Note: the PDK is modified. The flow below ran on IHP SG13G2 with a modified .lib file, in which the cells' delays, pin capacitances and power were randomly rescaled. The results are therefore not those of the original IHP SG13G2. The other PDK files (.lef, .gds, wire RC) are unchanged.

==> src/rtl/jtag_host_sequencer.sv <==
// JTAG host sequencer: turns TAP-reset / IR-scan / DR-scan commands into registered
// TMS/TDI streams, captures TDO and mirrors the target TAP controller state.
module jtag_host_sequencer #(
    parameter int DR_MAX = 8
) (
    input  logic              TCK,
    input  logic              TRST,
    input  logic              cmd_valid,
    output logic              cmd_ready,
    input  logic [1:0]        cmd_op,
    input  logic [3:0]        cmd_len,
    input  logic [DR_MAX-1:0] cmd_data,
    output logic              TMS,
    output logic              TDI,
    input  logic              TDO,
    output logic              rsp_valid,
    input  logic              rsp_ready,
    output logic [DR_MAX-1:0] rsp_data,
    output logic              rsp_err,
    output logic [3:0]        tap_state
);

    typedef enum logic [2:0] {INIT, IDLE, PRE, SHIFT, POST, RESP} host_state_t;

    localparam logic [1:0] OP_RESET = 2'b00;
    localparam logic [1:0] OP_IR    = 2'b01;
    localparam logic [1:0] OP_DR    = 2'b10;

    localparam logic [3:0] TAP_TLR    = 4'd0;
    localparam logic [3:0] TAP_RTI    = 4'd1;
    localparam logic [3:0] TAP_SEL_DR = 4'd2;
    localparam logic [3:0] TAP_CAP_DR = 4'd3;
    localparam logic [3:0] TAP_SH_DR  = 4'd4;
    localparam logic [3:0] TAP_EX1_DR = 4'd5;
    localparam logic [3:0] TAP_PAU_DR = 4'd6;
    localparam logic [3:0] TAP_EX2_DR = 4'd7;
    localparam logic [3:0] TAP_UPD_DR = 4'd8;
    localparam logic [3:0] TAP_SEL_IR = 4'd9;
    localparam logic [3:0] TAP_CAP_IR = 4'd10;
    localparam logic [3:0] TAP_SH_IR  = 4'd11;
    localparam logic [3:0] TAP_EX1_IR = 4'd12;
    localparam logic [3:0] TAP_PAU_IR = 4'd13;
    localparam logic [3:0] TAP_EX2_IR = 4'd14;
    localparam logic [3:0] TAP_UPD_IR = 4'd15;

    function automatic logic [3:0] tap_next(input logic [3:0] s, input logic tms);
        case (s)
            TAP_TLR:    tap_next = tms ? TAP_TLR    : TAP_RTI;
            TAP_RTI:    tap_next = tms ? TAP_SEL_DR : TAP_RTI;
            TAP_SEL_DR: tap_next = tms ? TAP_SEL_IR : TAP_CAP_DR;
            TAP_CAP_DR: tap_next = tms ? TAP_EX1_DR : TAP_SH_DR;
            TAP_SH_DR:  tap_next = tms ? TAP_EX1_DR : TAP_SH_DR;
            TAP_EX1_DR: tap_next = tms ? TAP_UPD_DR : TAP_PAU_DR;
            TAP_PAU_DR: tap_next = tms ? TAP_EX2_DR : TAP_PAU_DR;
            TAP_EX2_DR: tap_next = tms ? TAP_UPD_DR : TAP_SH_DR;
            TAP_UPD_DR: tap_next = tms ? TAP_SEL_DR : TAP_RTI;
            TAP_SEL_IR: tap_next = tms ? TAP_TLR    : TAP_CAP_IR;
            TAP_CAP_IR: tap_next = tms ? TAP_EX1_IR : TAP_SH_IR;
            TAP_SH_IR:  tap_next = tms ? TAP_EX1_IR : TAP_SH_IR;
            TAP_EX1_IR: tap_next = tms ? TAP_UPD_IR : TAP_PAU_IR;
            TAP_PAU_IR: tap_next = tms ? TAP_EX2_IR : TAP_PAU_IR;
            TAP_EX2_IR: tap_next = tms ? TAP_UPD_IR : TAP_SH_IR;
            default:    tap_next = tms ? TAP_SEL_DR : TAP_RTI;
        endcase
    endfunction

    // Preamble from RUN_TEST_IDLE: IR 1,1,0,0; DR 1,0,0; TAP reset 1,1,1,1,1,0.
    function automatic logic pre_tms(input logic [1:0] op, input logic [3:0] idx);
        case (op)
            OP_IR:   pre_tms = (idx < 4'd2);
            OP_DR:   pre_tms = (idx == 4'd0);
            default: pre_tms = (idx < 4'd5);
        endcase
    endfunction

    function automatic logic pre_last(input logic [1:0] op, input logic [3:0] idx);
        case (op)
            OP_IR:   pre_last = (idx == 4'd3);
            OP_DR:   pre_last = (idx == 4'd2);
            default: pre_last = (idx == 4'd5);
        endcase
    endfunction

    host_state_t       state, state_d;
    logic [3:0]        cnt, cnt_d;
    logic [3:0]        idx_q;
    logic              shift_q, shift_d;
    logic              tms_d, tdi_d;
    logic              cmd_ok;
    logic [1:0]        op_q;
    logic [3:0]        len_q;
    logic [DR_MAX-1:0] data_q;
    logic [DR_MAX-1:0] data_sh;

    assign cmd_ready = (state == IDLE);
    assign rsp_valid = (state == RESP);
    assign data_sh   = data_q >> cnt;

    always_comb begin
        // NOTE: every output of this block gets a default first so no path leaves it unassigned (no latches).
        cmd_ok  = 1'b0;
        state_d = state;
        cnt_d   = cnt;
        tms_d   = 1'b0;
        tdi_d   = 1'b0;
        shift_d = 1'b0;

        case (cmd_op)
            OP_RESET: cmd_ok = 1'b1;
            OP_IR:    cmd_ok = (cmd_len == 4'd2);
            OP_DR:    cmd_ok = (cmd_len != 4'd0) && (int'(cmd_len) <= DR_MAX);
            default:  cmd_ok = 1'b0;
        endcase

        case (state)
            // Leave INIT only after one TMS=0 edge has walked the target out of TEST_LOGIC_RESET.
            INIT: if (!TMS) state_d = IDLE;
            IDLE: begin
                if (cmd_valid) begin
                    if (cmd_ok) begin
                        tms_d   = pre_tms(cmd_op, 4'd0);
                        cnt_d   = 4'd1;
                        state_d = PRE;
                    end else begin
                        state_d = RESP;
                    end
                end
            end
            PRE: begin
                tms_d = pre_tms(op_q, cnt);
                cnt_d = cnt + 4'd1;
                if (pre_last(op_q, cnt)) begin
                    state_d = (op_q == OP_RESET) ? POST : SHIFT;
                    cnt_d   = (op_q == OP_RESET) ? 4'd2 : 4'd0;
                end
            end
            SHIFT: begin
                tdi_d   = data_sh[0];
                shift_d = 1'b1;
                tms_d   = (cnt == len_q - 4'd1);
                cnt_d   = cnt + 4'd1;
                if (cnt == len_q - 4'd1) begin
                    state_d = POST;
                    cnt_d   = 4'd0;
                end
            end
            // 1,0 to UPDATE and back to idle, then one more edge so the target is in RTI before rsp_valid.
            POST: begin
                tms_d = (cnt == 4'd0);
                cnt_d = cnt + 4'd1;
                if (cnt == 4'd2) state_d = RESP;
            end
            RESP: if (rsp_ready) state_d = IDLE;
            default: state_d = INIT;
        endcase
    end

    always_ff @(posedge TCK) begin
        if (TRST) begin
            state     <= INIT;
            cnt       <= 4'd0;
            idx_q     <= 4'd0;
            shift_q   <= 1'b0;
            TMS       <= 1'b1;
            TDI       <= 1'b0;
            tap_state <= TAP_TLR;
            rsp_data  <= '0;
            rsp_err   <= 1'b0;
        end else begin
            // NOTE: non-blocking assignments so every register here sees the pre-edge values of the others.
            state     <= state_d;
            cnt       <= cnt_d;
            idx_q     <= cnt;
            shift_q   <= shift_d;
            TMS       <= tms_d;
            TDI       <= tdi_d;
            tap_state <= tap_next(tap_state, TMS);
            if (state == IDLE && cmd_valid) begin
                rsp_data <= '0;
                rsp_err  <= ~cmd_ok;
            end else if (shift_q) begin
                rsp_data <= rsp_data | ({{(DR_MAX-1){1'b0}}, TDO} << idx_q);
            end
        end
    end

    // NOTE: command holding registers carry no reset; they are always loaded before they are read.
    always_ff @(posedge TCK) begin
        if (state == IDLE && cmd_valid) begin
            op_q   <= cmd_op;
            len_q  <= cmd_len;
            data_q <= cmd_data;
        end
    end

endmodule

==> config.mk <==
export PLATFORM = ihp-sg13g2
export DESIGN_NAME = jtag_host_sequencer
export DESIGN_NICKNAME = d
export VERILOG_FILES = /design/src/rtl/jtag_host_sequencer.sv
export SDC_FILE = /design/constraint.sdc
export NUM_CORES = 1
export LEC_CHECK = 0
export BUFFER_PORTS_ARGS = -buffer_cell sg13g2_buf_2
export CORE_MARGIN = 20
export CORE_UTILIZATION = 60
export DETAILED_ROUTE_END_ITERATION = 6
export LIB_FILES = /design/modified/sg13g2_stdcell_typ_1p20V_25C.lib
export PLACE_DENSITY = 0.85
export SYNTH_ARGS = -nofsm -noshare
export SYNTH_HDL_FRONTEND = slang
export SYNTH_SLANG_ARGS = --single-unit
==> constraint.sdc <==
create_clock -name TCK -period 2.7 [get_ports TCK]
set_input_delay 0.135 -clock TCK [delete_from_list [all_inputs] [get_ports TCK]]
set_output_delay 0.135 -clock TCK [all_outputs]
set_load 0.005 [all_outputs]
==> ihp-sg13g2_excerpts/config.mk <==
# Excerpt of ihp-sg13g2/config.mk
# The design's config.mk overrides what is set with ?=.
export DONT_USE_CELLS += \
sg13g2_lgcp_1 \
sg13g2_sighold \
sg13g2_slgcp_1 \
sg13g2_dfrbp_2
export IO_PLACER_V ?= Metal2
export IO_PLACER_H ?= Metal3
export MIN_ROUTING_LAYER    ?= Metal2
export MAX_ROUTING_LAYER    ?= Metal5
==> ihp-sg13g2_excerpts/tech.lef <==
# Excerpt of ihp-sg13g2/lef/sg13g2_tech.lef
LAYER Metal1
  TYPE ROUTING ;
  DIRECTION HORIZONTAL ;
  PITCH 0.42 ;
  WIDTH 0.16 ;
END Metal1
LAYER Metal2
  TYPE ROUTING ;
  DIRECTION VERTICAL ;
  PITCH 0.48 ;
  WIDTH 0.20 ;
END Metal2
LAYER Metal3
  TYPE ROUTING ;
  DIRECTION HORIZONTAL ;
  PITCH 0.42 ;
  WIDTH 0.20 ;
END Metal3
LAYER Metal4
  TYPE ROUTING ;
  DIRECTION VERTICAL ;
  PITCH 0.48 ;
  WIDTH 0.20 ;
END Metal4
LAYER Metal5
  TYPE ROUTING ;
  DIRECTION HORIZONTAL ;
  PITCH 0.42 ;
  WIDTH 0.20 ;
END Metal5
# Excerpt of ihp-sg13g2/lef/sg13g2_stdcell.lef
SITE CoreSite
  CLASS CORE ;
  SIZE 0.48 BY 3.78 ;
END CoreSite
==> ihp-sg13g2_excerpts/setRC.tcl <==
# Excerpt of ihp-sg13g2/setRC.tcl
# Resistance in kohm and capacitance in pF, per um of wire. Final timing uses extracted values instead.
set_layer_rc -layer Metal2 -resistance 2.53519E-03 -capacitance 1.69121E-04
set_layer_rc -layer Metal3 -resistance 1.54329E-03 -capacitance 1.82832E-04
set_layer_rc -layer Metal4 -resistance 6.31424E-04 -capacitance 1.66454E-04
set_layer_rc -layer Metal5 -resistance 6.84051E-04 -capacitance 8.57431E-05
set_wire_rc -signal -resistance 2.07259E-03 -capacitance 1.73072E-04
set_wire_rc -clock -resistance 2.48603E-03 -capacitance 1.44812E-04
==> ihp-sg13g2_excerpts/modified/cells.lib <==
/* modified .lib: these are not the original PDK's values */
/* Excerpt of the modified library that the flow read. It holds, for a selection of cell families,
   the type with the most instances after synthesis (run 1). Some cells of the worst setup path
   after layout (run 1) are included. Some of that path's arcs have their delay table, with only the
   index points near the path's slews and loads. Of an arc's conditions, only those that set its
   delay on the path are kept. The other tables are samples, cut to their first index points. Other
   cells, attributes and tables are omitted. */
/* /design/modified/sg13g2_stdcell_typ_1p20V_25C.lib (modified) */
library (sg13g2_stdcell_typ_1p20V_25C) {
  delay_model : table_lookup;
  capacitive_load_unit (1,pf);
  leakage_power_unit : "1pW";
  time_unit : "1ns";
  voltage_unit : "1V";
  nom_voltage : 1.2;
  power_lut_template (POWER_7x7ds1) {
    variable_1 : input_transition_time;
    variable_2 : total_output_net_capacitance;
  }
  lu_table_template (TIMING_DELAY_7x7ds1) {
    variable_1 : input_net_transition;
    variable_2 : total_output_net_capacitance;
  }
  power_lut_template (passive_POWER_7x1ds1) {
    variable_1 : input_transition_time;
  }
  cell (sg13g2_a21o_1) {
    area : 12.7008;
    pin (X) {
      direction : "output";
      function : "((A1*A2)+B1)";
      timing () {
        related_pin : "A1";
        timing_sense : positive_unate;
        timing_type : combinational;
        when : "!B1";
        cell_fall (TIMING_DELAY_7x7ds1) {
          index_1 ("0.0966, 0.174, 0.3294");
          index_2 ("0.001, 0.0234");
          values ( \
            "0.114599, 0.175056", \
            "0.133483, 0.195596", \
            "0.160979, 0.226531" \
          );
        }
      }
    }
    pin (A1) {
      direction : "input";
      capacitance : 0.00187513;
      rise_capacitance : 0.00186989;
      fall_capacitance : 0.00188038;
    }
    pin (A2) {
      direction : "input";
      capacitance : 0.00193706;
      rise_capacitance : 0.00196746;
      fall_capacitance : 0.00190666;
    }
    pin (B1) {
      direction : "input";
      capacitance : 0.00181582;
      rise_capacitance : 0.00186021;
      fall_capacitance : 0.00177144;
    }
  }
  cell (sg13g2_a21oi_1) {
    area : 9.072;
    cell_leakage_power : 140.807;
    pin (Y) {
      direction : "output";
      function : "!((A1*A2)+B1)";
      timing () {
        related_pin : "A2";
        timing_sense : negative_unate;
        timing_type : combinational;
        cell_fall (TIMING_DELAY_7x7ds1) {
          index_1 ("0.0966, 0.174");
          index_2 ("0.001, 0.0234");
          values ( \
            "0.0681737, 0.165048", \
            "0.0859685, 0.195448" \
          );
        }
      }
      internal_power () {
        related_pin : "B1";
        rise_power (POWER_7x7ds1) {
          index_1 ("0.0186, 0.0966, 0.174");
          index_2 ("0.001, 0.0234");
          values ( \
            "0.00262369, 0.00314717", \
            "0.00255414, 0.00285601", \
            "0.00273431, 0.00276645" \
          );
        }
      }
    }
    pin (A1) {
      direction : "input";
      capacitance : 0.0020796;
      rise_capacitance : 0.00206028;
      fall_capacitance : 0.00209892;
    }
    pin (A2) {
      direction : "input";
      capacitance : 0.00210415;
      rise_capacitance : 0.00213612;
      fall_capacitance : 0.00207218;
    }
    pin (B1) {
      direction : "input";
      capacitance : 0.00198602;
      rise_capacitance : 0.00203467;
      fall_capacitance : 0.00193738;
    }
  }
  cell (sg13g2_and2_1) {
    area : 9.072;
    cell_leakage_power : 126.601;
    pin (X) {
      direction : "output";
      function : "(A*B)";
      timing () {
        related_pin : "A";
        timing_sense : positive_unate;
        timing_type : combinational;
        cell_rise (TIMING_DELAY_7x7ds1) {
          index_1 ("0.0186, 0.0966");
          index_2 ("0.001, 0.0234");
          values ( \
            "0.0649715, 0.13238", \
            "0.0965175, 0.16488" \
          );
        }
      }
    }
    pin (A) {
      direction : "input";
      capacitance : 0.00241543;
      rise_capacitance : 0.00241715;
      fall_capacitance : 0.0024137;
    }
    pin (B) {
      direction : "input";
      capacitance : 0.00240931;
      rise_capacitance : 0.00246002;
      fall_capacitance : 0.0023586;
    }
  }
  cell (sg13g2_buf_1) {
    area : 7.2576;
    cell_leakage_power : 110.317;
    pin (X) {
      direction : "output";
      function : "A";
      timing () {
        related_pin : "A";
        timing_sense : positive_unate;
        timing_type : combinational;
        cell_rise (TIMING_DELAY_7x7ds1) {
          index_1 ("0.174, 0.3294, 0.6408");
          index_2 ("0.0234, 0.039");
          values ( \
            "0.138331, 0.173618", \
            "0.16419, 0.199411", \
            "0.201696, 0.236615" \
          );
        }
      }
    }
    pin (A) {
      direction : "input";
      capacitance : 0.00153911;
      rise_capacitance : 0.00155906;
      fall_capacitance : 0.00151915;
    }
  }
  cell (sg13g2_dfrbpq_1) {
    area : 48.9888;
    cell_leakage_power : 484.99;
    pin (Q) {
      direction : "output";
      function : "IQ";
      timing () {
        related_pin : "CLK";
        timing_sense : non_unate;
        timing_type : rising_edge;
        cell_rise (TIMING_DELAY_7x7ds1) {
          index_1 ("0.0186, 0.0966");
          index_2 ("0.0234, 0.039");
          values ( \
            "0.301316, 0.360226", \
            "0.353195, 0.412262" \
          );
        }
      }
    }
    pin (CLK) {
      direction : "input";
      capacitance : 0.00232653;
      rise_capacitance : 0.00249425;
      fall_capacitance : 0.00213085;
      internal_power () {
        rise_power (passive_POWER_7x1ds1) {
          index_1 ("0.0186, 0.0966, 0.174");
          values ( \
            "0.0130352, 0.0125794, 0.0126105" \
          );
        }
      }
    }
    pin (D) {
      direction : "input";
      capacitance : 0.00119248;
      rise_capacitance : 0.00118401;
      fall_capacitance : 0.00120096;
    }
    pin (RESET_B) {
      direction : "input";
      capacitance : 0.00427279;
      rise_capacitance : 0.00428114;
      fall_capacitance : 0.00426584;
    }
    ff (IQ,IQN) {
      clear : "RESET_B'";
      clocked_on : "CLK";
      next_state : "D";
    }
  }
  cell (sg13g2_inv_1) {
    area : 5.4432;
    cell_leakage_power : 57.3329;
    pin (Y) {
      direction : "output";
      function : "!(A)";
      timing () {
        related_pin : "A";
        timing_sense : negative_unate;
        timing_type : combinational;
        cell_rise (TIMING_DELAY_7x7ds1) {
          index_1 ("0.0186, 0.0966, 0.174");
          index_2 ("0.001, 0.0234");
          values ( \
            "0.0275567, 0.113762", \
            "0.0533768, 0.170688", \
            "0.0662755, 0.21578" \
          );
        }
      }
    }
    pin (A) {
      direction : "input";
      capacitance : 0.00209324;
      rise_capacitance : 0.00213102;
      fall_capacitance : 0.00205547;
    }
  }
  cell (sg13g2_mux2_1) {
    area : 18.144;
    cell_leakage_power : 182.291;
    pin (X) {
      direction : "output";
      function : "(!S*A0)+(S*A1)";
      timing () {
        related_pin : "A0";
        timing_sense : positive_unate;
        timing_type : combinational;
        cell_rise (TIMING_DELAY_7x7ds1) {
          index_1 ("0.0186, 0.0966, 0.174");
          index_2 ("0.001, 0.0234");
          values ( \
            "0.0637652, 0.120764", \
            "0.0924288, 0.149696", \
            "0.111934, 0.169922" \
          );
        }
      }
      internal_power () {
        related_pin : "S";
        rise_power (POWER_7x7ds1) {
          index_1 ("0.0186, 0.0966");
          index_2 ("0.001, 0.0234, 0.039");
          values ( \
            "0.008986, 0.0093628, 0.00939002", \
            "0.00889558, 0.00925326, 0.00931108" \
          );
        }
      }
    }
    pin (A0) {
      direction : "input";
      capacitance : 0.00239127;
      rise_capacitance : 0.00242779;
      fall_capacitance : 0.00235475;
    }
    pin (A1) {
      direction : "input";
      capacitance : 0.00248076;
      rise_capacitance : 0.00251713;
      fall_capacitance : 0.0024444;
    }
    pin (S) {
      direction : "input";
      capacitance : 0.00434327;
      rise_capacitance : 0.00438307;
      fall_capacitance : 0.00430347;
    }
  }
  cell (sg13g2_nand2_1) {
    area : 7.2576;
    cell_leakage_power : 60.9342;
    pin (Y) {
      direction : "output";
      function : "!(A*B)";
    }
    pin (A) {
      direction : "input";
      capacitance : 0.0023376;
      rise_capacitance : 0.00237139;
      fall_capacitance : 0.00230382;
    }
    pin (B) {
      direction : "input";
      capacitance : 0.00241228;
      rise_capacitance : 0.00250778;
      fall_capacitance : 0.00231676;
    }
  }
  cell (sg13g2_nand3_1) {
    area : 9.072;
    pin (Y) {
      direction : "output";
      function : "!(A*B*C)";
      timing () {
        related_pin : "B";
        timing_sense : negative_unate;
        timing_type : combinational;
        cell_fall (TIMING_DELAY_7x7ds1) {
          index_1 ("0.0966, 0.174");
          index_2 ("0.001, 0.0234, 0.039");
          values ( \
            "0.0951611, 0.267678, 0.379842", \
            "0.115724, 0.305533, 0.419656" \
          );
        }
      }
    }
    pin (A) {
      direction : "input";
      capacitance : 0.00233261;
      rise_capacitance : 0.00236175;
      fall_capacitance : 0.00230348;
    }
    pin (B) {
      direction : "input";
      capacitance : 0.00243769;
      rise_capacitance : 0.00252308;
      fall_capacitance : 0.0023523;
    }
    pin (C) {
      direction : "input";
      capacitance : 0.00241313;
      rise_capacitance : 0.0025112;
      fall_capacitance : 0.00231505;
    }
  }
  cell (sg13g2_nor2_1) {
    area : 7.2576;
    cell_leakage_power : 74.6312;
    pin (Y) {
      direction : "output";
      function : "!(A+B)";
    }
    pin (A) {
      direction : "input";
      capacitance : 0.0026758;
      rise_capacitance : 0.00265072;
      fall_capacitance : 0.00270088;
    }
    pin (B) {
      direction : "input";
      capacitance : 0.00256877;
      rise_capacitance : 0.00263364;
      fall_capacitance : 0.0025039;
    }
  }
  cell (sg13g2_nor2b_1) {
    area : 9.072;
    pin (Y) {
      direction : "output";
      function : "!(A+!B_N)";
      timing () {
        related_pin : "B_N";
        timing_sense : positive_unate;
        timing_type : combinational;
        cell_rise (TIMING_DELAY_7x7ds1) {
          index_1 ("0.0966, 0.174, 0.3294");
          index_2 ("0.001, 0.0234");
          values ( \
            "0.137058, 0.308081", \
            "0.165086, 0.336344", \
            "0.204958, 0.377251" \
          );
        }
      }
    }
    pin (A) {
      direction : "input";
      capacitance : 0.00257266;
      rise_capacitance : 0.00263769;
      fall_capacitance : 0.00250763;
    }
    pin (B_N) {
      direction : "input";
      capacitance : 0.00199402;
      rise_capacitance : 0.00202059;
      fall_capacitance : 0.00196745;
    }
  }
  cell (sg13g2_o21ai_1) {
    area : 9.072;
    cell_leakage_power : 110.177;
    pin (Y) {
      direction : "output";
      function : "!((A1+A2)*B1)";
      timing () {
        related_pin : "A1";
        timing_sense : negative_unate;
        timing_type : combinational;
        cell_rise (TIMING_DELAY_7x7ds1) {
          index_1 ("0.0186, 0.0966");
          index_2 ("0.001, 0.0234");
          values ( \
            "0.0528048, 0.176665", \
            "0.0753252, 0.202265" \
          );
        }
      }
    }
    pin (A1) {
      direction : "input";
      capacitance : 0.00310183;
      rise_capacitance : 0.00318705;
      fall_capacitance : 0.00301661;
    }
    pin (A2) {
      direction : "input";
      capacitance : 0.00307335;
      rise_capacitance : 0.00324534;
      fall_capacitance : 0.00290137;
    }
    pin (B1) {
      direction : "input";
      capacitance : 0.00295286;
      rise_capacitance : 0.00303565;
      fall_capacitance : 0.00287007;
    }
  }
  cell (sg13g2_or2_1) {
    area : 9.072;
    cell_leakage_power : 86.1713;
    pin (X) {
      direction : "output";
      function : "(A+B)";
      timing () {
        related_pin : "A";
        timing_sense : positive_unate;
        timing_type : combinational;
        cell_rise (TIMING_DELAY_7x7ds1) {
          index_1 ("0.0186, 0.0966, 0.174");
          index_2 ("0.001, 0.0234");
          values ( \
            "0.0603124, 0.130905", \
            "0.100078, 0.17123", \
            "0.125722, 0.197804" \
          );
        }
      }
    }
    pin (A) {
      direction : "input";
      capacitance : 0.00182687;
      rise_capacitance : 0.00181988;
      fall_capacitance : 0.00183386;
    }
    pin (B) {
      direction : "input";
      capacitance : 0.00169987;
      rise_capacitance : 0.00173823;
      fall_capacitance : 0.0016615;
    }
  }
  cell (sg13g2_tiehi) {
    area : 7.2576;
    cell_leakage_power : 73.1633;
    pin (L_HI) {
      direction : "output";
      function : "1";
    }
  }
  cell (sg13g2_xnor2_1) {
    area : 14.5152;
    cell_leakage_power : 210.348;
    pin (Y) {
      direction : "output";
      function : "!(A^B)";
      timing () {
        related_pin : "A";
        timing_sense : non_unate;
        timing_type : combinational;
        cell_rise (TIMING_DELAY_7x7ds1) {
          index_1 ("0.0186, 0.0966");
          index_2 ("0.001, 0.0234");
          values ( \
            "0.0777864, 0.266573", \
            "0.117171, 0.312574" \
          );
        }
      }
    }
    pin (A) {
      direction : "input";
      capacitance : 0.00466609;
      rise_capacitance : 0.00469363;
      fall_capacitance : 0.00463854;
    }
    pin (B) {
      direction : "input";
      capacitance : 0.0042233;
      rise_capacitance : 0.00424098;
      fall_capacitance : 0.00420562;
    }
  }
}
(results with the modified .lib)
The excerpt's cells in the synthesized netlist (run 1)
{"cell_type": "dfrbpq_1", "count": 41, "area_um2": 2008.5}
{"cell_type": "a21oi_1", "count": 28, "area_um2": 254.0}
{"cell_type": "nor2_1", "count": 23, "area_um2": 166.9}
{"cell_type": "o21ai_1", "count": 19, "area_um2": 172.4}
{"cell_type": "mux2_1", "count": 17, "area_um2": 308.4}
{"cell_type": "nand2_1", "count": 17, "area_um2": 123.4}
{"cell_type": "nor2b_1", "count": 13, "area_um2": 117.9}
{"cell_type": "inv_1", "count": 13, "area_um2": 70.8}
{"cell_type": "buf_1", "count": 10, "area_um2": 72.6}
{"cell_type": "and2_1", "count": 6, "area_um2": 54.4}
{"cell_type": "nand3_1", "count": 5, "area_um2": 45.4}
{"cell_type": "xnor2_1", "count": 4, "area_um2": 58.1}
{"cell_type": "a21o_1", "count": 3, "area_um2": 38.1}
{"cell_type": "or2_1", "count": 3, "area_um2": 27.2}
{"cell_type": "tiehi", "count": 1, "area_um2": 7.3}
{"cell_type": "types not in the excerpt (15)", "count": 48, "area_um2": 620.3}
{"cell_type": "all cells", "count": 251, "area_um2": 4145.7}

Slew, load and delay along the final worst setup path (run 1)
Loads are pin plus wire capacitance. Wire resistance can move a delay away from a plain table lookup.
{"block": "layout_path_start", "kind": "flip-flop to flip-flop", "launch_clock_arrival_ns": 0.1678}
{"cell_type": "dfrbpq_1", "pins": "CLK -> Q", "edge_in_out": "rise -> rise", "input_wire_delay_ns": 0.0000, "input_transition_ns": 0.0367, "fanout": 7, "output_load_pF": 0.0327, "cell_delay_ns": 0.3480}
{"cell_type": "buf_1", "pins": "A -> X", "edge_in_out": "rise -> rise", "input_wire_delay_ns": 0.0006, "input_transition_ns": 0.1875, "fanout": 8, "output_load_pF": 0.0309, "cell_delay_ns": 0.1573}
{"cell_type": "nor2b_1", "pins": "B_N -> Y", "edge_in_out": "rise -> rise", "input_wire_delay_ns": 0.0004, "input_transition_ns": 0.1071, "fanout": 1, "output_load_pF": 0.0028, "cell_delay_ns": 0.1544}
{"cell_type": "a21oi_1", "pins": "B1 -> Y", "edge_in_out": "rise -> fall", "input_wire_delay_ns": 0.0000, "input_transition_ns": 0.0797, "fanout": 1, "output_load_pF": 0.0086, "cell_delay_ns": 0.0598}
{"cell_type": "o21ai_1", "pins": "A1 -> Y", "edge_in_out": "fall -> rise", "input_wire_delay_ns": 0.0002, "input_transition_ns": 0.0697, "fanout": 3, "output_load_pF": 0.0162, "cell_delay_ns": 0.1530}
{"cell_type": "nand3_1", "pins": "B -> Y", "edge_in_out": "rise -> fall", "input_wire_delay_ns": 0.0003, "input_transition_ns": 0.1504, "fanout": 3, "output_load_pF": 0.0100, "cell_delay_ns": 0.1832}
{"cell_type": "a21o_1", "pins": "A1 -> X", "edge_in_out": "fall -> fall", "input_wire_delay_ns": 0.0000, "input_transition_ns": 0.1370, "fanout": 4, "output_load_pF": 0.0151, "cell_delay_ns": 0.1629}
{"cell_type": "a221oi_1", "pins": "B1 -> Y", "edge_in_out": "fall -> rise", "input_wire_delay_ns": 0.0003, "input_transition_ns": 0.0591, "fanout": 1, "output_load_pF": 0.0037, "cell_delay_ns": 0.1255}
{"cell_type": "a21oi_1", "pins": "A2 -> Y", "edge_in_out": "rise -> fall", "input_wire_delay_ns": 0.0000, "input_transition_ns": 0.1098, "fanout": 1, "output_load_pF": 0.0037, "cell_delay_ns": 0.0832}
{"block": "layout_capture", "arrival_ns": 1.5970, "t_required_ns": 2.7068, "path_slack_ns": 1.1098}

(results with the modified .lib)
==> results of run 1 <==
[flip-flops by register name, indices dropped and copies added, names as in the netlist]
name       count
data_q         8
state          3
op_q           2
rsp_data       8
shift_q        1
cnt            4
TMS            1
tap_state      4
len_q          4
idx_q          4
rsp_err        1
TDI            1
[worst min path at each step]
stage                 from           to  slack (ps)  cells past startpoint
3_5_place_dp   cmd_data[3]    data_q[3]         310                      2
3_3_place_gp          TRST     idx_q[3]         300                      2
2_1_floorplan          TDO  rsp_data[4]         260                      2
6_report              TRST     idx_q[3]         140                      2
4_1_cts        cmd_data[3]    data_q[3]         130                      2
5_1_grt        cmd_data[3]    data_q[3]         120                      2
[through the flow]
| stage | instances | power, mW |
|---|---|---|
| after floorplan | 291 | 1.609 |
| after global placement | 323 | 1.697 |
| after detailed placement | 323 | 1.717 |
| after CTS | 339 | 2.037 |
| after global routing | 339 | 2.117 |
| final | 339 | 2.031 |
[cells in the final DEF, fill, tap and decap left out]
cell type	count
nor2_1	23
buf_4	16
mux2_1	17
xnor2_1	4
nand4_1	5
a21oi_2	1
xor2_1	1
mux4_1	3
dfrbpq_1	41
a21oi_1	28
o21ai_1	19
nor3_1	9
tiehi	41
and2_1	6
buf_2	35
a221oi_1	4
nand2b_1	6
or2_1	3
nand2_1	17
nor4_1	3
inv_2	2
nor3_2	2
nor2b_1	13
buf_1	13
a22oi_1	5
a21o_1	3
nand3_1	5
and4_1	1
inv_1	13
[metal layers]
metal	vias up	global-route usage, %
Metal5	-	0
Metal3	63	9.529
Metal1	1040	-
Metal4	2	0
Metal2	832	18.42
[layout make-up]
type | instances | area [sq um] | share of cell area, %
Sequential cell | 41 | 2009 | 40.76
Multi-Input combinational cell | 178 | 1892 | 38.40
Timing Repair Buffer | 48 | 411.9 | 8.358
Tie cell | 41 | 297.6 | 6.038
Clock buffer | 16 | 232.2 | 4.713
Inverter | 15 | 85.28 | 1.730
[power groups by stage]
stage	Combinational (mW)	Clock, mW	Sequential (mW)
3_5_place_dp	0.437	0	1.28
5_1_grt	0.487	0.346	1.28
4_1_cts	0.442	0.325	1.27
3_3_place_gp	0.423	0	1.27
2_1_floorplan	0.364	0	1.24
6_report	0.446	0.318	1.27
[cells by family (layout without fill, tap and decap cells)]
logic type      count (synthesis)  in the layout  synth area share, %
simple gates                   93             93                19.43
compound gates                 60             60                14.26
other cells                     1             41               0.1751
mux                            20             20                10.20
buf+inv                        31             79                5.733
xor+xnor                        5              5                1.751
flops                          41             41                48.45
==> impl_metrics.json, run 1 <==
{
  "yosys-top-cells-count": "41 x dfrbpq_1, 28 x a21oi_1, 23 x nor2_1",
  "overflow": 0,
  "peakVddDrop_mv": 2.246,
  "die_area_sq_um": 15160,
  "grt_pass1_wl_mm": 11.53,
  "swShare_pct": 19.72,
  "rsz0062_at_grt": "no",
  "r2r-end": "cnt[1]",
  "comb_power_share_pct": 22.0,
  "dr_total_vias": 1937,
  "p_switching_mw": 0.4005,
  "drt-initial-drc-count": 87,
  "clockBufferDepth": 2,
  "netlist.area_leader.share_pct": 48.45,
  "power_density_nw_per_um2": 412.2,
  "crit_cells": 8,
  "arrival_ps": 1600,
  "yosysMostFrequentCell": "dfrbpq_1",
  "end_kind": "flip-flop",
  "setup_viol": 0,
  "hpwl_mm": 5.507,
  "port_buffers": 35,
  "first_global_vias": 1893,
  "hold_viol_final": 0,
  "maxCapViolCount": 0,
  "finalCritPeriodShare_pct": 58.90,
  "pwr-share-clk_pct": 15.6,
  "synth-seq-cells": 41,
  "highest_layer": "Metal5",
  "worstPathCellList": "buf_1, nor2b_1, a21oi_1, o21ai_1, nand3_1, a21o_1, a221oi_1, a21oi_1",
  "drc": 0,
  "skew_ps": 6.410,
  "crit_path_start_kind": "flip-flop",
  "via_per_inst": 5.714,
  "rr_worst_depth": 8,
  "hold_class": "in2reg",
  "metal4_length_um": 196,
  "critPathMaxFanout": 8,
  "n_antenna_cell": 0,
  "cpMostUsedCell": "a21oi_1",
  "synth.avg_cell_area_sq_um": 16.52,
  "timing.hold.ws_ps": 137.7,
  "r2r-start": "cnt[1]",
  "yosysSeqAreaShare_pct": 48.45,
  "ioPinCount": 36,
  "wl_per_cell_um": 21.08,
  "crit_family": "compound AO/OA/AOI/OAI gates",
  "cts_tree": "built",
  "cts_hold_buf": 0,
  "yosysTopAreaCell": "dfrbpq_1",
  "synth_area_leaders": "dfrbpq_1 48%, mux2_1 7.4%, a21oi_1 6.1%, o21ai_1 4.2%, nor2_1 4.0%",
  "metal2_length_mm": 4.103,
  "syn2layout_area_growth_pct": 18.86,
  "worstSkewPairLatency_ps": 170,
  "cts_buffers": 9,
  "synthCells": 251,
  "die_w_um": 123.1,
  "leakage_nw": 145.4,
  "drv_slew": 0,
  "slowest_delay_ps": 350,
  "post_cts.repair.setup_buffers": 0,
  "cp-endpoint": "cnt[1]",
  "layout-drive-gt1-share_pct": 16.52,
  "max_freq_mhz": 628.9,
  "die_h_um": 123.1,
  "synth-main-ff-cell": "dfrbpq_1",
  "rrSetupSlack_ps": 1110,
  "fill_cells": 293,
  "utilization_pct": 75.19,
  "cts-root-buf": "buf_4",
  "grtUsageTotal_pct": 6.701,
  "fin_crit_ps": 1590,
  "tap_cells": 0,
  "drv_fanout": 0,
  "cp_slowest_cell": "dfrbpq_1",
  "yosysWarningCount": 1,
  "stdcell_area_sq_um": 4928,
  "wl_mm": 7.145,
  "dpl-instance-area_sq_um": 4696,
  "drtPass1Iterations": 4,
  "fin_setup_tns_ps": 0,
  "synth_area_sq_um": 4146,
  "seqPwrFrac_pct": 62.4,
  "antenna_found_initial": 0,
  "cts.clk_slew.worst_paths_ps": 40,
  "start_util_pct": 63.26,
  "tightest_slew_ps": 248.2,
  "gp_congestion": 0.5030,
  "fin_nets": 353,
  "clock_sinks": 41,
  "setup_slack_ps": 1110,
  "intPower_mw": 1.631,
  "grt_max_degree": 9,
  "crit_required_ps": 2710,
  "htree_levels": 3,
  "synth_cell_types": 30,
  "cts_resized": 0,
  "rows": 21,
  "worst-path-buf-inv": 1,
  "crit_type": "reg2reg",
  "status": "completed",
  "crit_start": "cnt[1]",
  "pre_cts_slack_ps": 1209,
  "coreArea_sq_um": 6554,
  "wl_metal3_mm": 2.834,
  "ant_nets": 0,
  "slew_headroom_pct": 90.10
}
No activity file was read; power rests on OpenSTA's default activity.
==> run 2, diff against run 1 <==
- ABC_AREA: default -> 1
- CORE_UTILIZATION: 60 -> 52
- PLACE_DENSITY: 0.85 -> 0.78
- clock period: 2.7 -> 1.4 ns (I/O delays scaled with it)
(results with the modified .lib)
==> run 2 against run 1 <==
Net effect: combinational power grew to 2.8 times the previous value; count of clock-buffer cells in the layout is the same; global-route usage shrank 0.26 points; worst hold slack lost 89 ps; wire length up 8.0%; first-iteration DRC count grew 100%; setup slack lost 1000 ps; clock skew shrank 2.8 ps; highest routed layer is now Metal4.
==> impl_metrics.json, run 2 <==
{
  "synthCells": 311,
  "dr_total_vias": 2198,
  "yosysSeqAreaShare_pct": 47.43,
  "die_h_um": 130.2,
  "ant_nets": 0,
  "drv_slew": 0,
  "yosysWarningCount": 1,
  "netlist.area_leader.share_pct": 47.43,
  "seqPwrFrac_pct": 57.6,
  "overflow": 0,
  "reg.largest.list": "data_q (8), rsp_data (8)",
  "htree_levels": 3,
  "hold_class": "in2reg",
  "layout-drive-gt1-share_pct": 16.51,
  "grtUsageTotal_pct": 6.443,
  "crit_required_ps": 1400,
  "max_freq_mhz": 774.1,
  "layout_common_cells": "45 x inv_1, 45 x nand2_1, 41 x tiehi, 38 x dfrbpq_1, 37 x nor2_1",
  "tap_cells": 0,
  "clock_sinks": 41,
  "ioPinCount": 36,
  "grt_pass1_wl_mm": 12.51,
  "rows": 23,
  "wl_per_cell_um": 18.47,
  "fin_setup_tns_ps": 0,
  "intPower_mw": 3.371,
  "grt_max_degree": 9,
  "syn2layout_area_growth_pct": 22.49,
  "yosysMostFrequentCell": "inv_1",
  "port_buffers": 35,
  "power_density_nw_per_um2": 854.9,
  "wl_mm": 7.719,
  "tightest_slew_ps": 313.5,
  "synth.avg_cell_area_sq_um": 13.62,
  "slew_headroom_pct": 87.50,
  "hpwl_mm": 6.074,
  "maxCapViolCount": 0,
  "drv_fanout": 0,
  "p_switching_mw": 1.064,
  "status": "completed",
  "hold_viol_final": 0,
  "stdcell_count": 418,
  "drtPass1Iterations": 4,
  "gp_congestion": 0.4965,
  "n_antenna_cell": 0,
  "drc": 0,
  "swShare_pct": 23.99,
  "post_cts.repair.setup_buffers": 0,
  "critPathMaxFanout": 4,
  "fin_crit_ps": 1292,
  "pwr-share-clk_pct": 13.7,
  "clockBufferDepth": 2,
  "coreArea_sq_um": 7804,
  "end_kind": "flip-flop",
  "antenna_found_initial": 0,
  "crit_type": "reg2reg",
  "die_area_sq_um": 16960,
  "cts.clk_slew.worst_paths_ps": 30,
  "start_util_pct": 54.27,
  "peakVddDrop_mv": 17.55,
  "finalCritPeriodShare_pct": 92.27,
  "synth-main-ff-cell": "dfrbpq_1",
  "place_inst": 402,
  "leakage_nw": 209.2,
  "cts_buffers": 9,
  "worstSkewPairLatency_ps": 170,
  "synth_area_sq_um": 4235,
  "drt-initial-drc-count": 177,
  "first_global_vias": 2133,
  "comb_power_share_pct": 28.7,
  "cts_tree": "built",
  "synth_area_leaders": "dfrbpq_1 47%, nand2_1 7.7%, o21ai_1 7.7%, a21oi_1 6.6%, nor2_1 6.3%",
  "crit_path_start_kind": "flip-flop",
  "setup_viol": 0,
  "cts-root-buf": "buf_4",
  "yosys-top-cells-count": "49 x inv_1, 45 x nand2_1, 41 x dfrbpq_1",
  "arrival_ps": 1290,
  "synth-seq-cells": 41,
  "via_per_inst": 5.258,
  "fin_nets": 432,
  "die_w_um": 130.2,
  "yosysTopAreaCell": "dfrbpq_1",
  "skew_ps": 3.578,
  "synth_cell_types": 27
}
[run 2: cell count changes in the layout (fill, tap and decap cells not counted), moves of 4 or more]
cell      previous run  this run
nor3_1               9        17
nand4_1              5         1
nor2b_1             13         1
nand2_1             17        45
inv_1               13        45
mux2_1              17         3
inv_2                2         7
o21ai_1             19        36
and2_1               6         2
buf_1               13        23
nand2b_1             6         1
nand3_1              5        13
nor2_1              23        37
[run 2: power by group through the flow]
stage / sequential, mW / clock [mW] / combinational (mW)
CTS: 2.54 / 0.624 / 1.25
global placement: 2.55 / 0 / 1.21
finish: 2.56 / 0.606 / 1.27
global route: 2.59 / 0.668 / 1.45
floorplan: 2.51 / 0 / 0.960
detailed placement: 2.56 / 0 / 1.24
[run 2: metal layers]
metal	global-route usage, %	routed length (um)	up-vias	part of all wire (%)
Metal1	-	-	1217	-
Metal2	17.61	4253	912	55
Metal5	0	0	-	0
Metal4	0.4133	401	0	5.2
Metal3	8.964	3064	69	40
[run 2: final timing paths]
kind	start	endpoint	slack (ps)	depth (start not counted)
hold / removal	cmd_valid	rsp_err	50	2
setup / recovery	cnt[1]	state[2]	110	8
setup reg to reg	cnt[1]	state[2]	110	8
hold reg to reg	rsp_data[5]	rsp_data[5]	360	2
[run 2: repair_timing]
action	4_1_cts	5_1_grt
hold buffers	0	0
setup endpoints to repair	0	27
gates resized for setup	0	8
[run 2: worst max-delay path: stages, from the launching register on]
cell,delay (ps)
dfrbpq_1,300
inv_2,60
nor2_1,110
nand2_1,120
a22oi_1,120
nand2_1,90
a21oi_1,120
nand3_1,130
a21oi_1,90
[run 2: cell type report]
cell class,instances,area [sq um]
Sequential cell,41,2014
Fill cell,435,2616
Timing Repair Buffer,59,493.5
Clock buffer,16,232.2
Multi-Input combinational cell,209,1854
Tie cell,41,297.6
Inverter,52,295.7
[run 2: cell families after synthesis]
logic type	after synthesis	share of synthesized area (%)
xor gates and xnor gates	2	0.6855
other	1	0.1714
AOI/OAI and AO/OA	79	17.95
and+or+nand+nor	125	23.69
muxes	3	1.285
DFF	41	47.43
buffers and inverters	60	8.784
[run 2: per-stage QoR]
step	hold WS, ps	area [sq um]	setup slack, ps	power [mW]	utilization, %
after floorplan	145.3	4525	172.7	3.470	-
after global placement	219.2	4935	133.8	3.768	63.24
after detailed placement	223.6	4935	105.7	3.804	63.24
after CTS	38.22	5167	84.67	4.421	66.22
after global routing	36.76	5187	-1.088	4.702	66.47
final	48.29	5187	108.2	4.435	66.47
==> run 3, diff against run 2 <==
- CORE_UTILIZATION: 52 -> 50
- PLACE_DENSITY: 0.78 -> 0.75
(results with the modified .lib)
==> run 3 against run 2 <==
Net effect: critical path depth is 1 higher; worst hold slack better by 1.7 ps; sequential share of layout area is 0.15 points lower; utilization is 1.1 points lower; combinational power is 3% higher; count of clock-buffer cells in the layout stayed put; via count is 3.4% higher; global-route usage is 0.12 points lower; sequential power hardly changed; design area is 0.49% higher; wire length is 0.65% higher; clock power is 0.7% higher; critical endpoint is now data_q[2]; largest cell class unchanged; largest power group unchanged; highest routed layer is now Metal5.
==> impl_metrics.json, run 3 (synthesized netlist as in run 2, its figures left out) <==
{
  "worstSkewPairLatency_ps": 170,
  "first_global_vias": 2243,
  "clockBufferDepth": 2,
  "comb_power_share_pct": 29.4,
  "r2r-end": "data_q[2]",
  "rsz0062_at_grt": "no",
  "hold_viol_final": 0,
  "tap_cells": 0,
  "dr_total_vias": 2273,
  "layout-drive-gt1-share_pct": 17.10,
  "seqPwrFrac_pct": 56.9,
  "skew_ps": 5.986,
  "leakage_nw": 227.1,
  "drc": 0,
  "critPathMaxFanout": 8,
  "setup_viol": 0,
  "worstPathCellList": "inv_2, nor3_2, inv_2, nor2_2, buf_2, buf_2, buf_1, nand2_1, o21ai_1",
  "metal2_length_mm": 4.214,
  "hpwl_mm": 6.187,
  "grt_pass1_wl_mm": 12.61,
  "tightest_slew_ps": 297.6,
  "cts-root-buf": "buf_4",
  "intPower_mw": 3.380,
  "wl_mm": 7.769,
  "maxCapViolCount": 0,
  "p_switching_mw": 1.080,
  "metal4_length_um": 337,
  "wl_per_cell_um": 18.45,
  "end_kind": "flip-flop",
  "crit_required_ps": 1390,
  "drv_slew": 0,
  "start_util_pct": 53.13,
  "status": "completed",
  "rrSetupSlack_ps": 90,
  "clock_sinks": 41,
  "die_area_sq_um": 17430,
  "die_h_um": 132.0,
  "finalCritPeriodShare_pct": 93.52,
  "fin_crit_ps": 1309,
  "power_density_nw_per_um2": 855.5,
  "min_path_cells": 2,
  "cts.clk_slew.worst_paths_ps": 40,
  "layout_commonest_cell": "inv_1",
  "cts_tree": "built",
  "cts_buffers": 9,
  "cts_hold_buf": 0,
  "rows": 23,
  "drv_fanout": 0,
  "coreArea_sq_um": 7971,
  "crit_type": "reg2reg",
  "drt-initial-drc-count": 164,
  "reg.largest.list": "data_q (8), rsp_data (8)",
  "wl_metal3_mm": 3.185,
  "fill_cells": 422,
  "ant_nets": 0,
  "die_w_um": 132.0,
  "drtPass1Iterations": 4,
  "arrival_ps": 1300,
  "slowest_delay_ps": 290,
  "antenna_found_initial": 0,
  "n_antenna_cell": 0,
  "cp_slowest_cell": "dfrbpq_2",
  "fin_nets": 435,
  "gp_congestion": 0.4926,
  "htree_levels": 3,
  "ioPinCount": 36,
  "grtUsageTotal_pct": 6.318,
  "rr_worst_depth": 9,
  "p_total_mw": 4.460,
  "syn2layout_area_growth_pct": 23.09,
  "hold_end": "rsp_err",
  "crit_path_start_kind": "flip-flop",
  "hold_class": "in2reg",
  "max_freq_mhz": 763.7,
  "peakVddDrop_mv": 10.32,
  "worstHoldStart": "cmd_valid",
  "swShare_pct": 24.21,
  "grt_max_degree": 9,
  "port_buffers": 35,
  "fin_setup_tns_ps": 0,
  "highest_layer": "Metal5",
  "layout_common_cells": "46 x inv_1, 44 x nand2_1, 41 x tiehi, 38 x buf_2, 37 x dfrbpq_1",
  "r2r-start": "state[0]",
  "pwr-share-clk_pct": 13.7,
  "via_per_inst": 5.399,
  "overflow": 0,
  "slew_headroom_pct": 88.13
}
[run 3: changes by cell type in the layout (fill, tap and decap cells not counted)]
cell	change
buf_1	+1
buf_2	+2
dfrbpq_1	-1
dfrbpq_2	+1
inv_1	+1
inv_2	-1
nand2_1	-1
nand2_2	+1
nor2_1	-1
nor2_2	+1
nor3_1	+1
nor3_2	-1
[run 3: worst max path at each step]
stage                      to  startpoint  slack, ps  cells after the start
floorplan              cnt[1]    state[0]        170                      9
global placement       cnt[1]    state[2]         20                      6
detailed placement  data_q[2]    state[0]         10                      9
CTS                 data_q[2]    state[0]          5                      9
global route         state[2]     op_q[0]          9                      9
finish              data_q[2]    state[0]         90                      9
[run 3: cell type report]
cell class	instances	area [sq um]	share of cell area [%]
Clock buffer	16	232.2	4.455
Inverter	52	293.9	5.639
Multi-Input combinational cell	209	1854	35.57
Sequential cell	41	2016	38.67
Tie cell	41	297.6	5.708
Timing Repair Buffer	62	518.9	9.955
[run 3: routing by layer]
metal | vias up | GRT usage [%]
Metal5 | - | 0
Metal1 | 1225 | -
Metal2 | 976 | 16.31
Metal4 | 3 | 0.3510
Metal3 | 69 | 9.529
[run 3: timing repair]
action,4_1_cts,5_1_grt
cloned,0,0
gates resized for setup,1,9
setup endpoints to repair,1,14
pin swaps,1,2
setup buffers,0,3
endpoints found under the hold margin,0,0
[run 3: stage by stage]
step | hold slack [ps] | instance area [sq um] | cells | util, % | setup slack, ps
2_1_floorplan | 145.3 | 4525 | 351 | - | 172.7
5_1_grt | 45.29 | 5213 | 421 | 65.40 | 8.768
6_report | 50.00 | 5213 | 421 | 65.40 | 90.66
3_5_place_dp | 227.1 | 4935 | 402 | 61.92 | 9.575
3_3_place_gp | 219.8 | 4935 | 402 | 61.92 | 17.33
4_1_cts | 44.46 | 5169 | 418 | 64.85 | 5.296
[run 3: power by group through the flow]
stage          registers [mW]  logic, mW  clock network (mW)
3_5_place_dp             2.55       1.27                   0
5_1_grt                  2.56       1.47               0.656
4_1_cts                  2.53       1.28               0.621
6_report                 2.54       1.31               0.610
3_3_place_gp             2.54       1.24                   0
2_1_floorplan            2.51      0.960                   0
[run 3: critical path: cells and delay by family (launching register included)]
| family | cells | cell delay (ps) |
|---|---|---|
| AO/OA/AOI/OAI | 1 | 40 |
| flip-flops | 1 | 290 |
| buffers and inverters | 5 | 460 |
| AND/OR/NAND/NOR | 3 | 350 |
